## src/rtl/midi_decode_if.sv

```systemverilog
// midi_decode_if: bundles the FIFO-side handshake and the decoded-note
// outputs of midi_decode into one port.
//   FIFO side   : message, FIFOFull, FIFOEmpty, DataValid (to decoder), read (from decoder)
//   Decode side : decodeType, messageValid, waveReady, messageType, delay, velocity
//   slave  modport - the decoder's view
//   master modport - the view of whoever feeds the FIFO and consumes the note
interface midi_decode_if;
   logic [7:0] message;
   logic       FIFOFull;
   logic       FIFOEmpty;
   logic       DataValid;
   logic       read;
   logic [1:0] decodeType;
   logic       messageValid;
   logic       waveReady;
   logic       messageType;
   logic [9:0] delay;
   logic [7:0] velocity;

   modport slave (
      input  message, FIFOFull, FIFOEmpty, DataValid,
      output read, decodeType, messageValid, waveReady, messageType, delay, velocity
   );

   modport master (
      output message, FIFOFull, FIFOEmpty, DataValid,
      input  read, decodeType, messageValid, waveReady, messageType, delay, velocity
   );
endinterface

```

## src/rtl/midi_decode.sv

```systemverilog
// midi_decode: pops bytes from a first-word-fall-through MIDI receive FIFO and
// assembles Note On / Note Off messages (status, note, velocity). Each complete
// message produces a one-cycle messageValid/waveReady strobe together with the
// note on/off flag, a 10-bit tone half-period code and the 7-bit velocity.
// Ports:
//   Clock - system clock, rising edge
//   Reset - synchronous, active-high
//   bus   - midi_decode_if.slave: FIFO head byte and flags in, pop strobe,
//           byte classification and decoded note outputs out
module midi_decode (
   input logic         Clock,
   input logic         Reset,
   midi_decode_if.slave bus
);

   typedef enum logic [1:0] {
      S_STATUS,
      S_NOTE,
      S_VEL,
      S_DONE
   } stateT;

   localparam logic [1:0] DT_OTHER    = 2'b00;
   localparam logic [1:0] DT_NOTE_OFF = 2'b01;
   localparam logic [1:0] DT_NOTE_ON  = 2'b10;
   localparam logic [1:0] DT_DATA     = 2'b11;

   stateT      state;
   logic       typeOn;        // latched status: 1 = Note On, 0 = Note Off
   logic [6:0] noteReg;
   logic       messageValidReg;
   logic       messageTypeReg;
   logic [9:0] delayReg;
   logic [7:0] velocityReg;

   logic       avail;
   logic [1:0] decodeType;
   logic       isNoteStatus;
   logic [6:0] noteRem;
   logic [3:0] octave;
   logic [9:0] baseVal;
   logic [9:0] delayNext;

   // Channel nibble is ignored: only the upper nibble selects the type.
   always_comb begin
      decodeType = DT_OTHER;
      if (!bus.message[7])
         decodeType = DT_DATA;
      else if (bus.message[7:4] == 4'h8)
         decodeType = DT_NOTE_OFF;
      else if (bus.message[7:4] == 4'h9)
         decodeType = DT_NOTE_ON;
   end

   assign isNoteStatus = (decodeType == DT_NOTE_OFF) || (decodeType == DT_NOTE_ON);
   assign avail        = bus.DataValid & ~bus.FIFOEmpty;
   // The strobe cycle never pops, so a message always costs at least 4 cycles.
   assign bus.read       = avail && (state != S_DONE);
   assign bus.decodeType = decodeType;

   // Octave/semitone split of the note: restoring compare/subtract against
   // 12 shifted by 3,2,1,0. A 7-bit note gives an octave of at most 10.
   // NOTE: combinational blocks use blocking '=' so each step sees the
   // previous step's remainder within the same evaluation.
   always_comb begin
      noteRem = noteReg;
      octave  = 4'd0;
      if (noteRem >= 7'd96) begin
         noteRem   = noteRem - 7'd96;
         octave[3] = 1'b1;
      end
      if (noteRem >= 7'd48) begin
         noteRem   = noteRem - 7'd48;
         octave[2] = 1'b1;
      end
      if (noteRem >= 7'd24) begin
         noteRem   = noteRem - 7'd24;
         octave[1] = 1'b1;
      end
      if (noteRem >= 7'd12) begin
         noteRem   = noteRem - 7'd12;
         octave[0] = 1'b1;
      end
   end

   // Half-period codes for octave 0, C through B.
   always_comb begin
      baseVal = 10'd1023;
      case (noteRem)
         7'd0:    baseVal = 10'd1023;
         7'd1:    baseVal = 10'd966;
         7'd2:    baseVal = 10'd911;
         7'd3:    baseVal = 10'd860;
         7'd4:    baseVal = 10'd812;
         7'd5:    baseVal = 10'd766;
         7'd6:    baseVal = 10'd723;
         7'd7:    baseVal = 10'd683;
         7'd8:    baseVal = 10'd644;
         7'd9:    baseVal = 10'd608;
         7'd10:   baseVal = 10'd574;
         7'd11:   baseVal = 10'd542;
         default: baseVal = 10'd1023;
      endcase
   end

   assign delayNext = baseVal >> octave;

   // NOTE: sequential state uses non-blocking '<=' so every register samples
   // pre-edge values regardless of statement order.
   always_ff @(posedge Clock) begin
      if (Reset) begin
         state           <= S_STATUS;
         typeOn          <= 1'b0;
         noteReg         <= 7'd0;
         messageValidReg <= 1'b0;
         messageTypeReg  <= 1'b0;
         delayReg        <= 10'd0;
         velocityReg     <= 8'd0;
      end else begin
         messageValidReg <= 1'b0;
         case (state)
            S_STATUS: begin
               if (avail && isNoteStatus) begin
                  typeOn <= (decodeType == DT_NOTE_ON);
                  state  <= S_NOTE;
               end
            end
            S_NOTE: begin
               if (avail) begin
                  if (decodeType == DT_DATA) begin
                     noteReg <= bus.message[6:0];
                     state   <= S_VEL;
                  end else if (isNoteStatus) begin
                     typeOn <= (decodeType == DT_NOTE_ON);
                  end else begin
                     state <= S_STATUS;
                  end
               end
            end
            S_VEL: begin
               if (avail) begin
                  if (decodeType == DT_DATA) begin
                     // Note On with velocity 0 is treated as a note off.
                     messageTypeReg  <= typeOn && (bus.message[6:0] != 7'd0);
                     delayReg        <= delayNext;
                     velocityReg     <= {1'b0, bus.message[6:0]};
                     messageValidReg <= 1'b1;
                     state           <= S_DONE;
                  end else if (isNoteStatus) begin
                     typeOn <= (decodeType == DT_NOTE_ON);
                     state  <= S_NOTE;
                  end else begin
                     state <= S_STATUS;
                  end
               end
            end
            S_DONE: begin
               state <= S_STATUS;
            end
            default: begin
               state <= S_STATUS;
            end
         endcase
      end
   end

   assign bus.messageValid = messageValidReg;
   assign bus.waveReady    = messageValidReg;
   assign bus.messageType  = messageTypeReg;
   assign bus.delay        = delayReg;
   assign bus.velocity     = velocityReg;

endmodule

```

## src/flat_wrapper.sv

```systemverilog
// flat-port wrapper written by rule: the top's interface ports become plain ports
module midi_decode_flat 
  (Clock, Reset, bus_message, bus_FIFOFull, bus_FIFOEmpty, bus_DataValid, bus_read, bus_decodeType, bus_messageValid, bus_waveReady, bus_messageType, bus_delay, bus_velocity);
  midi_decode_if bus_i ();
  input logic Clock;
  input logic Reset;
  input wire logic [$bits(bus_i.message)-1:0] bus_message;
  input wire logic [$bits(bus_i.FIFOFull)-1:0] bus_FIFOFull;
  input wire logic [$bits(bus_i.FIFOEmpty)-1:0] bus_FIFOEmpty;
  input wire logic [$bits(bus_i.DataValid)-1:0] bus_DataValid;
  output wire logic [$bits(bus_i.read)-1:0] bus_read;
  output wire logic [$bits(bus_i.decodeType)-1:0] bus_decodeType;
  output wire logic [$bits(bus_i.messageValid)-1:0] bus_messageValid;
  output wire logic [$bits(bus_i.waveReady)-1:0] bus_waveReady;
  output wire logic [$bits(bus_i.messageType)-1:0] bus_messageType;
  output wire logic [$bits(bus_i.delay)-1:0] bus_delay;
  output wire logic [$bits(bus_i.velocity)-1:0] bus_velocity;
  assign bus_i.message = bus_message;
  assign bus_i.FIFOFull = bus_FIFOFull;
  assign bus_i.FIFOEmpty = bus_FIFOEmpty;
  assign bus_i.DataValid = bus_DataValid;
  assign bus_read = bus_i.read;
  assign bus_decodeType = bus_i.decodeType;
  assign bus_messageValid = bus_i.messageValid;
  assign bus_waveReady = bus_i.waveReady;
  assign bus_messageType = bus_i.messageType;
  assign bus_delay = bus_i.delay;
  assign bus_velocity = bus_i.velocity;
  midi_decode u_core (.Clock(Clock), .Reset(Reset), .bus(bus_i));
endmodule
```

## config.mk

```make
export PLATFORM = asap7
export DESIGN_NAME = midi_decode_flat
export DESIGN_NICKNAME = d
export VERILOG_FILES = /design/src/rtl/midi_decode_if.sv /design/src/rtl/midi_decode.sv /design/src/flat_wrapper.sv
export SDC_FILE = /design/constraint.sdc
export NUM_CORES = 1
export LEC_CHECK = 0
export ABC_CLOCK_PERIOD_IN_PS = 360
export BUFFER_PORTS_ARGS = -buffer_cell BUFx2_ASAP7_75t_R
export CORE_MARGIN = 1
export CORE_UTILIZATION = 44
export CORNER = BC
export DETAILED_ROUTE_END_ITERATION = 10
export GPL_ROUTABILITY_DRIVEN = 1
export PLACE_DENSITY = 0.68
export RECOVER_POWER = 25
export SETUP_SLACK_MARGIN = 15.0
export SYNTH_ARGS = -nofsm -noshare
export SYNTH_HDL_FRONTEND = slang
export SYNTH_SLANG_ARGS = --single-unit
```

## constraint.sdc

```tcl
# times in ps, capacitances in fF
create_clock -name Clock -period 360 [get_ports Clock]
set_input_delay 36 -clock Clock [delete_from_list [all_inputs] [get_ports Clock]]
set_output_delay 36 -clock Clock [all_outputs]
set_load 2 [all_outputs]
```

==> results.md, run 1 <==
* DRT antenna net count at 0
* Hold_buf cts at 0
* CTS max path bufs at 2
* Die ar. at 125 µm²
* Reg2Reg Setup Slack at 63 ps
* DR WL/cell at 1.81 µm
* Crit-path max cell delay at 60 ps
* GRT overflow at 0
* Max-cap violations at 0
* Final setup viols at 0
* Initial DRT Pass Iterations at 4
* Tmin final at 297 ps
* Peak supply drop at 2.06 mV
* DR vias at 2896
* LEAKAGE at 28.3 nW
* CP max-delay cell: DFFHQNx1
* Worst-margin pin slew at 135 ps
* Die height at 11.2 µm
* CP required at 390 ps
* # rows at 33
* Commonest register cell after synthesis: DFFHQNx1
* Hold_sp: Reset
* Crit end category: register
* Slew headroom at 0.577
* Asr flop ratio synth at 0
* Core area at 81.3 µm²
* Internal power at 0.000183 W
* RSZ-0062 raised after global routing: false
* DRT Wirelength at 726 µm
* Reg-to-Reg Start: u_core.noteReg[5]
* Worst hold slack at 7.98 ps
* Synthesized area per cell at 0.119 µm²
* Nets at 347
* GPL Wtd Cong at 0.529
* Warnings from Yosys at 1
* Post-DP HPWL at 545 µm
* Setup Skew at 2.68 ps
* Worst-path cell chain: BUFx3 > AND2x2 > OR3x1 > AND4x2 > AO21x2 > AO21x1 > OA211x2 > OAI21x1 > AND4x1 > OA31x2
* Slew Viols, Final at 0
* Post-CTS setup buffers at 0
* Status: complete, no violations
* Sw Ratio at 0.287
* Combinational Power Share at 0.176
* Register share of total power at 0.481
* Sequential share of the synthesized area at 0.227
* I/O pin count at 37
* Worst-path clk slew at 24 ps
* Synth cell types at 46
* Synth Instances at 314
* Sw Pwr at 0.0000736 W
* Largest net degree at the start of global routing at 25
* Antenna cell count at 0
* Synth Net Count at 327
* Total Routing Usage GR at 0.0703
* Post-Syn Area at 37.3 µm²
* Crit Path Class: reg -> reg
* Startpoint types: register
* Drt initial violations at 98
* CP max FO at 22
* Worst R2R End: u_core.bus.delay[0]
* Crit path DAT at 328 ps
* Ratio of final minimum period to clock period at 0.826
* Share of layout cells above drive strength 1 at 0.388
* CTS tree: built
* Cts bufs inserted at 5
* Buf/Inv on CP at 1
* Total power per unit cell area at 6400 nW/µm²
* Hold EP: u_core.bus.delay[6]
* CTS Root Cell: BUFx2
* Synth Register Bits at 29
* Die Wd at 11.2 µm
* Clock latency on the worst-skew pair at 37 ps
* Port-buffer cells at 34
* Clock power share at 0.342
* DRC viols at 0
* Type of the tightest min-delay check: in -> reg
* H-Tree Level Count at 2
* Hold depth at 2
* Post-CTS sizing at 0
* Global-route wire length before repair at 1.17 mm
* DR vias/cell at 7.22
* Vias in the first global route at 2510
* Initial core utilization at 0.458
* Worst reg2reg path depth at 10
* Peak Freq at 3360 MHz
* Crit path max-delay family: compound AO/OA/AOI/OAI gates
* Area growth from synthesis to layout at 7.67%
* Endpoints failing hold at 0
* Sum Neg Setup Slack at 0 ps
* Sink Count at 29
how the worst max path moves through the flow:
stage / startpoint / to / cells past startpoint
floorplan: u_core.noteReg[5] / u_core.bus.delay[0] / 11
global placement: u_core.noteReg[5] / u_core.bus.delay[0] / 10
detailed placement: u_core.noteReg[5] / u_core.bus.delay[0] / 10
CTS: u_core.noteReg[5] / u_core.bus.delay[0] / 10
global route: u_core.noteReg[5] / u_core.bus.delay[0] / 10
finish: u_core.noteReg[5] / u_core.bus.delay[0] / 10
power groups by stage:
| stage | Sequential (W) | Combinational (W) | Clock (W) |
|---|---|---|---|
| 2_1_floorplan | 0.000128 | 0.0000406 | 0 |
| 3_3_place_gp | 0.000128 | 0.0000448 | 0 |
| 3_5_place_dp | 0.000128 | 0.0000450 | 0 |
| 4_1_cts | 0.000123 | 0.0000451 | 0.0000880 |
| 5_1_grt | 0.000124 | 0.0000472 | 0.0000919 |
| 6_report | 0.000123 | 0.0000453 | 0.0000879 |
synth_stat cells, types with 3 or more instances:
cell,n,share of area
BUFx4,3,0.0082
OR3x1,18,0.042
AND4x2,3,0.0094
INVx1,33,0.039
BUFx6f,3,0.012
AO221x1,6,0.023
XNOR2x2,5,0.022
AND3x1,14,0.033
DFFHQNx1,29,0.23
OAI22x1,5,0.020
OA21x2,12,0.033
OAI21x1,7,0.022
AO32x1,5,0.016
AO21x1,18,0.042
NAND2x1,32,0.075
BUFx2,12,0.023
AND2x2,15,0.035
AOI211x1,7,0.033
AO31x2,3,0.019
OR2x2,7,0.016
OA211x2,22,0.069
BUFx4f,6,0.019
NAND3x1,3,0.013
AND4x1,8,0.022
AOI21x1,9,0.028
area by class of cell:
| class | instances | area, µm² |
|---|---|---|
| Clock buffer | 6 | 0.598 |
| Clock inverter | 2 | 0.146 |
| Fill cell | 434 | 41.2 |
| Inverter | 35 | 1.56 |
| Multi-Input combinational cell | 220 | 24.2 |
| Sequential cell | 29 | 8.46 |
| Tap cell | 66 | 1.92 |
| Tie cell | 1 | 0.0437 |
| Timing Repair Buffer | 42 | 3.18 |
through the flow:
step           power (W)  setup slack (ps)  utilization  instances  instance area [µm²]
3_3_place_gp    0.000173              62.3        0.484        393                 39.4
3_5_place_dp    0.000173              60.0        0.484        393                 39.4
2_1_floorplan   0.000169              95.2            -        314                 37.3
6_report        0.000257              62.7        0.493        401                 40.1
5_1_grt         0.000263              53.5        0.493        401                 40.1
4_1_cts         0.000257              61.8        0.493        401                 40.1
sequential cells by signal, indices dropped and copies added (netlist names):
register	flops
u_core.bus.velocity	7
u_core.state	2
u_core.bus.delay	10
u_core.bus.messageValid	1
u_core.bus.messageType	1
u_core.noteReg	7
u_core.typeOn	1
routing by layer:
layer | global-route usage | wire length, µm
M7 | 0 | 0
M6 | 0 | 0
M3 | 0.142 | 357
M5 | 0.0179 | 27
M2 | 0.162 | 288
M4 | 0.0185 | 54
cells by family (layout without fill, tap and decap cells):
| logic type | count (synthesis) | after routing | share of synthesized area |
|---|---|---|---|
| xor+xnor | 6 | 6 | 0.0262 |
| buf+inv | 64 | 85 | 0.122 |
| simple gates | 109 | 109 | 0.273 |
| other cells | 1 | 1 | 0.00117 |
| compound gates | 103 | 103 | 0.343 |
| fa+ha+maj | 2 | 2 | 0.00705 |
| flops | 29 | 29 | 0.227 |
cells in the final DEF (no fill, tap or decap), types with 2 or more instances in the layout:
cell type  count
AO32x1         5
AND4x2         3
AND3x1        14
NAND2x1       32
OA21x2        12
AND5x1         2
OA22x2         2
NAND3x1        3
XNOR2x2        5
BUFx2         39
AO31x2         3
DFFHQNx1      29
OR2x2          7
INVx3          2
OAI21x1        7
AND4x1         8
OAI22x1        5
MAJx2          2
AOI21x1        9
INVx1         33
BUFx3          8
OR3x1         18
AO21x1        18
INVx2          2
OR4x1          2
AO221x1        6
OA211x2       22
AOI211x1       7
AND2x2        15
AOI22x1        2
(Power assumes the default switching activity.)
==> run 2, diff against run 1 <==
--- a/config.mk
+++ b/config.mk
@@ -5,14 +5,14 @@
 export SDC_FILE = /design/constraint.sdc
 export NUM_CORES = 1
 export LEC_CHECK = 0
-export ABC_CLOCK_PERIOD_IN_PS = 360
+export ABC_CLOCK_PERIOD_IN_PS = 248
 export BUFFER_PORTS_ARGS = -buffer_cell BUFx2_ASAP7_75t_R
 export CORE_MARGIN = 1
 export CORE_UTILIZATION = 44
 export CORNER = BC
 export DETAILED_ROUTE_END_ITERATION = 10
 export GPL_ROUTABILITY_DRIVEN = 1
-export PLACE_DENSITY = 0.68
+export PLACE_DENSITY = 0.7
 export RECOVER_POWER = 25
 export SETUP_SLACK_MARGIN = 15.0
 export SYNTH_ARGS = -nofsm -noshare
==> constraint.sdc (replaced) <==
# times in ps, capacitances in fF
create_clock -name Clock -period 248 [get_ports Clock]
set_input_delay 24.8 -clock Clock [delete_from_list [all_inputs] [get_ports Clock]]
set_output_delay 24.8 -clock Clock [all_outputs]
set_load 2 [all_outputs]
==> run 2 against run 1 <==
The flow now finishes with violations (negative setup slack). Clock power increased by 56%. Worst hold slack gained 0.90 ps. Critical path depth stayed put. Total power increased by 54%. Sequential share of layout area shrank 2.4 points. Critical path type unchanged. Sequential power increased by 46%. Critical endpoint is now u_core.bus.delay[6]. Combinational power up 77%. Highest routed layer unchanged. Worst setup slack got worse by 72 ps.
==> results.md, run 2 (synthesized netlist as in run 1, its figures left out) <==
* # rows at 33 (unchanged)
* DR WL/cell at 1.78 µm (-1.7%)
* Clock latency on the worst-skew pair at 37 ps (about the same)
* Global-route wire length before repair at 1.31 mm (+12%)
* Nets at 399 (+15%)
* Worst-path clk slew at 21 ps (-3 ps)
* Buf/Inv on CP at 2 (+1)
* Crit path DAT at 286 ps (-42 ps)
* CTS tree: built
* Setup Skew at 3.22 ps (+0.544 ps)
* Sink Count at 29 (unchanged)
* Startpoint types: register
* Cts bufs inserted at 5 (unchanged)
* Setup crit start: u_core.noteReg[5]
* Drt initial violations at 82 (-16%)
* Total Routing Usage GR at 0.0796 (+0.00933)
* Post-DP HPWL at 612 µm (+12%)
* Reg-to-Reg Start: u_core.noteReg[5]
* I/O pin count at 37 (unchanged)
* Status: finished with violations
* Crit Path Class: reg -> reg
* CP required at 276 ps (-114 ps)
* Total power per unit cell area at 8710 nW/µm² (+36%)
* DRC viols at 0 (unchanged)
* Dpl ws at -12.8 ps (-72.8 ps)
* Multi-input gate area at 24.5 µm² (+1.3%)
* Port-buffer cells at 34 (unchanged)
* Final setup viols at 8 (+8)
* Tmin final at 257 ps (-39.9 ps)
* CP max FO at 8 (-64%)
* DR vias at 3151 (+8.8%)
* GRT overflow at 0 (unchanged)
* Type of the tightest min-delay check: in -> reg
* Worst-margin pin slew at 98.1 ps (-37.3 ps)
* Commonest non-fill, non-tap cells in the layout: 47 x BUFx3, 40 x BUFx2, 32 x INVx1, 32 x NAND2x1, 27 x DFFHQNx1
* Die ar. at 125 µm² (unchanged)
* Crit path max-delay family: compound AO/OA/AOI/OAI gates
* Vias in the first global route at 2936 (+17%)
* GPL Wtd Cong at 0.570 (+7.8%)
* Hold_sp: bus_message[1]
* Die height at 11.2 µm (unchanged)
* RSZ-0062 raised after global routing: true
* Max FFs per register at 10 (unchanged)
* Failing checks: negative setup slack
* Initial DRT Pass Iterations at 4 (unchanged)
* Ratio of final minimum period to clock period at 1.04 (+0.212)
* Max-cap violations at 0 (unchanged)
* Reg area at 8.49 µm² (+0.34%)
* Crit-path max cell delay at 56 ps (-4 ps)
* Peak supply drop at 2.97 mV (+44%)
* Worst-path cell chain: BUFx6f > OR4x2 > AND4x2 > AO21x2 > BUFx6f > OR3x1 > OA21x2 > OA22x2 > AO21x1 > AOI21x1
* Setup slack after layout at -9.39 ps (-72.1 ps)
* CP max-delay cell: DFFHQNx2
* Core area at 81.3 µm² (unchanged)
* Initial core utilization at 0.458 (unchanged)
* Slew Viols, Final at 0 (unchanged)
* Largest net degree at the start of global routing at 25 (unchanged)
* Die Wd at 11.2 µm (unchanged)
* Fill cells at 446 (+2.8%)
* Antenna cell count at 0 (unchanged)
* Endpoints failing hold at 0 (unchanged)
* Crit path top cell by count: BUFx6f
* CTS Root Cell: BUFx2
* Peak Freq at 3890 MHz (+16%)
* Worst hold slack at 8.88 ps (+0.902 ps)
* DR vias/cell at 6.96 (-3.7%)
* DRT Wirelength at 806 µm (+11%)
* Crit end category: register
* H-Tree Level Count at 2 (unchanged)
* Share of layout cells above drive strength 1 at 0.481 (+0.0926)
* Slew headroom at 0.693 (+0.117)
* Area growth from synthesis to layout at 22.2%
* Commonest non-fill, non-tap cell in the layout: BUFx3
* LEAKAGE at 36.6 nW (+29%)
* DRT antenna net count at 0 (unchanged)
* CTS max path bufs at 2 (unchanged)
-- run 2: cell types whose count changed in the layout (fill, tap and decap cells not counted), sizes merged --
cell / change
OAI22: +1
OA22: +1
INV: -2
BUF: +52
-- run 2: through the flow --
step	cell area, µm²	cells	util	TNS, ps	power (W)
floorplan	37.4	314	-	-34.4	0.000245
global placement	43.6	435	0.536	-79.3	0.000262
detailed placement	43.6	435	0.536	-89.2	0.000262
CTS	45.0	448	0.554	-41.9	0.000397
global route	45.5	453	0.560	-97.1	0.000406
finish	45.5	453	0.560	-52.2	0.000396
-- run 2: worst register-to-register path, stage delays in order (launching register included) --
cell and delay [ps]:
DFFHQNx2 56, BUFx6f 20, OR4x2 29, AND4x2 17, AO21x2 27, BUFx6f 20, OR3x1 22, OA21x2 13
OA22x2 21, AO21x1 18, AOI21x1 9
-- run 2: power breakdown --
part	switching, W	internal (W)
Clock	0.0000638	0.0000734
Combinational	0.0000398	0.0000403
Sequential	0.00000169	0.000177
-- run 2: worst paths after layout --
path | endpoint | slack [ps] | depth (start not counted)
setup / recovery | u_core.bus.delay[6] | -9 | 10
hold / removal | u_core.noteReg[1] | 9 | 2
setup reg to reg | u_core.bus.delay[6] | -9 | 10
hold reg to reg | u_core.bus.delay[1] | 44 | 2
-- run 2: final cells by class --
type / instances / area share
repair buffers: 92 / 0.178
inverters: 35 / 0.0346
multi-input cells: 222 / 0.539
clock buffers: 8 / 0.0183
well taps: 66 / 0.0423
tie cells: 1 / 0.000961
flip-flops and latches: 29 / 0.186
-- run 2: timing repair --
action / 4_1_cts / 5_1_grt
hold buffers: 1 / 0
pin swaps: 14 / 11
endpoints found under the hold margin: 3 / 0
endpoints found under the setup margin: 9 / 10
gates cloned: 2 / 0
setup buffers: 2 / 5
gates resized for setup: 4 / 1
-- run 2: per-layer routing --
layer | vias to the layer above | global-route usage | wire length [µm]
M7 | - | 0 | 0
M6 | 0 | 0 | 0
M5 | 0 | 0.0135 | 23
M4 | 28 | 0.0198 | 68
M3 | 177 | 0.169 | 403
M2 | 1675 | 0.180 | 310
M1 | 1271 | - | -
==> run 3, diff against run 2 <==
--- a/config.mk
+++ b/config.mk
@@ -7,12 +7,15 @@
 export LEC_CHECK = 0
 export ABC_CLOCK_PERIOD_IN_PS = 248
 export BUFFER_PORTS_ARGS = -buffer_cell BUFx2_ASAP7_75t_R
+export CELL_PAD_IN_SITES_DETAIL_PLACEMENT = 0
+export CELL_PAD_IN_SITES_GLOBAL_PLACEMENT = 1
 export CORE_MARGIN = 1
-export CORE_UTILIZATION = 44
+export CORE_UTILIZATION = 41
 export CORNER = BC
+export CTS_CLUSTER_DIAMETER = 10
 export DETAILED_ROUTE_END_ITERATION = 10
 export GPL_ROUTABILITY_DRIVEN = 1
-export PLACE_DENSITY = 0.7
+export PLACE_DENSITY = 0.81
 export RECOVER_POWER = 25
 export SETUP_SLACK_MARGIN = 15.0
 export SYNTH_ARGS = -nofsm -noshare
==> run 3 against run 2 <==
The run still ends with negative setup slack unresolved. Final area barely moved. Final cell count up 0.22%. Worst setup slack got worse by 0.97 ps. Clock power hardly changed. Maximum frequency is 0.38% lower. Via count down 0.76%. Register-to-register slack hardly changed. Routed wire length shrank 0.74%. Critical path depth is 1 higher. Clock-buffer cell count unchanged. First-iteration DRC count fell by 11%. Total power rose by 0.24%.
==> results.md, run 3 (synthesized netlist as in run 1, its figures left out) <==
* Status: finished with violations
* Failing checks: negative setup slack
* Crit Path Class: reg -> reg
* Worst R2R End: u_core.bus.delay[1]
* Ratio of final minimum period to clock period at 1.04 (+0.00391)
* RSZ-0062 raised after global routing: true
* DR vias at 3127 (-0.76%)
* LEAKAGE at 36.9 nW (+0.90%)
* Die Wd at 11.5 µm (+2.9%)
* CP max FO at 8 (unchanged)
* Dpl ws at -16.6 ps (-3.80 ps)
* Final Non-Filler Cells at 454 (+0.22%)
* I/O pin count at 37 (unchanged)
* Endpoints failing hold at 0 (unchanged)
* Die ar. at 133 µm² (+6.0%)
* H-Tree Level Count at 2 (unchanged)
* Total power per unit cell area at 8720 nW/µm² (+0.18%)
* Slew Viols, Final at 0 (unchanged)
* Finished Cell Area at 45.5 µm² (about the same)
* Post-DP HPWL at 606 µm (-0.87%)
* Largest net degree at the start of global routing at 25 (unchanged)
* Crit path DAT at 296 ps (+11 ps)
* CTS Root Cell: BUFx2
* CTS tree: built
* Setup slack after layout at -10.4 ps (-0.970 ps)
* Sum Neg Setup Slack at -63.8 ps (-11.6 ps)
* Max FFs per register at 10 (unchanged)
* Die height at 11.5 µm (+2.9%)
* Initial core utilization at 0.415 (-0.0434)
* Setup Skew at 3.43 ps (+0.210 ps)
* Hold_sp: bus_message[1]
* Tmin final at 258 ps (+0.970 ps)
* M2 WL at 319 µm (+2.9%)
* Placed Instances at 439 (+0.92%)
* Type of the tightest min-delay check: in -> reg
* Vias in the first global route at 2995 (+2.0%)
* Reg-to-Reg Start: u_core.noteReg[4]
* Area growth from synthesis to layout at 22.2% (about the same)
* GPL Wtd Cong at 0.558 (-2.1%)
* DR WL/cell at 1.76 µm (-0.96%)
* Crit end category: register
* Post-DP Area at 43.6 µm² (+0.13%)
* DRT Wirelength at 800 µm (-0.74%)
* Core area at 89.8 µm² (+10%)
* Hold EP: u_core.noteReg[1]
* DRT antenna net count at 0 (unchanged)
* Commonest non-fill, non-tap cells in the layout: 41 x BUFx2, 41 x BUFx3, 32 x INVx1, 31 x NAND2x1, 27 x DFFHQNx1
* CTS max path bufs at 2 (unchanged)
* Cts bufs inserted at 5 (unchanged)
* DR vias/cell at 6.89 (-0.98%)
* Sink Count at 29 (unchanged)
* Nets at 396 (-0.75%)
* Port-buffer cells at 34 (unchanged)
* Peak Freq at 3870 MHz (-0.38%)
* Antenna cell count at 0 (unchanged)
* Max-cap violations at 0 (unchanged)
* Total Routing Usage GR at 0.0739 (-0.00576)
* Routed wl M4 at 62 µm (-8.8%)
* Reg2Reg Setup Slack at -10 ps (about the same)
* Peak supply drop at 3.08 mV (+3.5%)
* Hold depth at 2 (unchanged)
* Global-route wire length before repair at 1.32 mm (+0.84%)
* Worst reg2reg path depth at 11 (+1)
* Initial DRT Pass Iterations at 4 (unchanged)
* Startpoint types: register
* Drt initial violations at 73 (-11%)
* Top layer in use: M5
* Share of layout cells above drive strength 1 at 0.482 (+0.00115)
* Clock latency on the worst-skew pair at 38 ps (about the same)
* Worst-margin pin slew at 95.5 ps (-2.57 ps)
* # rows at 35 (+6.1%)
* CP required at 286 ps (+10 ps)
* M3 wire length at 397 µm (-1.5%)
* Worst-path clk slew at 22 ps (about the same)
* DRC viols at 0 (unchanged)
* Final setup viols at 8 (unchanged)
* Slew headroom at 0.701 (+0.00803)
* GRT overflow at 0 (unchanged)
run 3: cell count changes in the layout (fill, tap and decap cells not counted):
cell	before	now
AO21x1	17	16
AO21x2	2	3
OA22x2	3	2
NAND2x2	0	1
BUFx6f	10	13
NAND2x1	32	31
BUFx3	47	41
BUFx2	40	41
run 3: report_power, final:
group | internal [W] | leakage (nW) | switching [W] | total, W
registers | 0.000177 | 4.87 | 0.00000151 | 0.000179
logic | 0.0000393 | 31.4 | 0.0000394 | 0.0000788
clock network | 0.0000734 | 0.620 | 0.0000663 | 0.000140
run 3: layout make-up:
class	instances	area (µm²)
flip-flops and latches	29	8.49
well taps	70	2.04
multi-input cells	221	24.5
tie cells	1	0.0437
clock buffers	8	0.831
inverters	35	1.57
repair buffers	90	8.11
fillers	493	44.3
run 3: per-layer routing:
| metal | up-vias | GRT usage |
|---|---|---|
| M3 | 146 | 0.154 |
| M6 | 0 | 0 |
| M7 | - | 0 |
| M4 | 32 | 0.0197 |
| M5 | 0 | 0.0155 |
| M2 | 1688 | 0.168 |
| M1 | 1261 | - |
run 3: timing repair:
item / 4_1_cts / 5_1_grt
setup buffers: 4 / 0
endpoints found under the setup margin: 9 / 10
resized for setup: 10 / 1
cloned: 2 / 0
pin swaps: 17 / 15
hold endpoints to repair: 3 / 0
hold buffers: 1 / 0
run 3: worst max path at each step:
stage / depth (start not counted) / startpoint / end
after floorplan: 11 / u_core.noteReg[5] / u_core.bus.delay[0]
after global placement: 9 / u_core.noteReg[5] / u_core.bus.delay[0]
after detailed placement: 9 / u_core.noteReg[5] / u_core.bus.delay[3]
after CTS: 10 / u_core.noteReg[3] / u_core.bus.delay[6]
after global routing: 9 / u_core.noteReg[3] / u_core.bus.delay[3]
final: 11 / u_core.noteReg[4] / u_core.bus.delay[1]
run 3: critical path: stages (launching register included):
cell and delay [ps]:
DFFHQNx2 51, BUFx6f 16, XNOR2x2 25, NAND2x1 7
AND4x2 31, AO21x2 25, BUFx6f 19, NAND2x2 7
OR3x1 22, AO21x1 15, AO221x1 19, AO32x1 20
run 3: per-stage QoR:
stage          total power (W)   util  hold slack, ps
2_1_floorplan         0.000245      -            34.6
3_3_place_gp          0.000261  0.486            39.9
3_5_place_dp          0.000261  0.486            40.3
4_1_cts               0.000397  0.507            7.20
5_1_grt               0.000406  0.507            5.89
6_report              0.000397  0.507            7.64
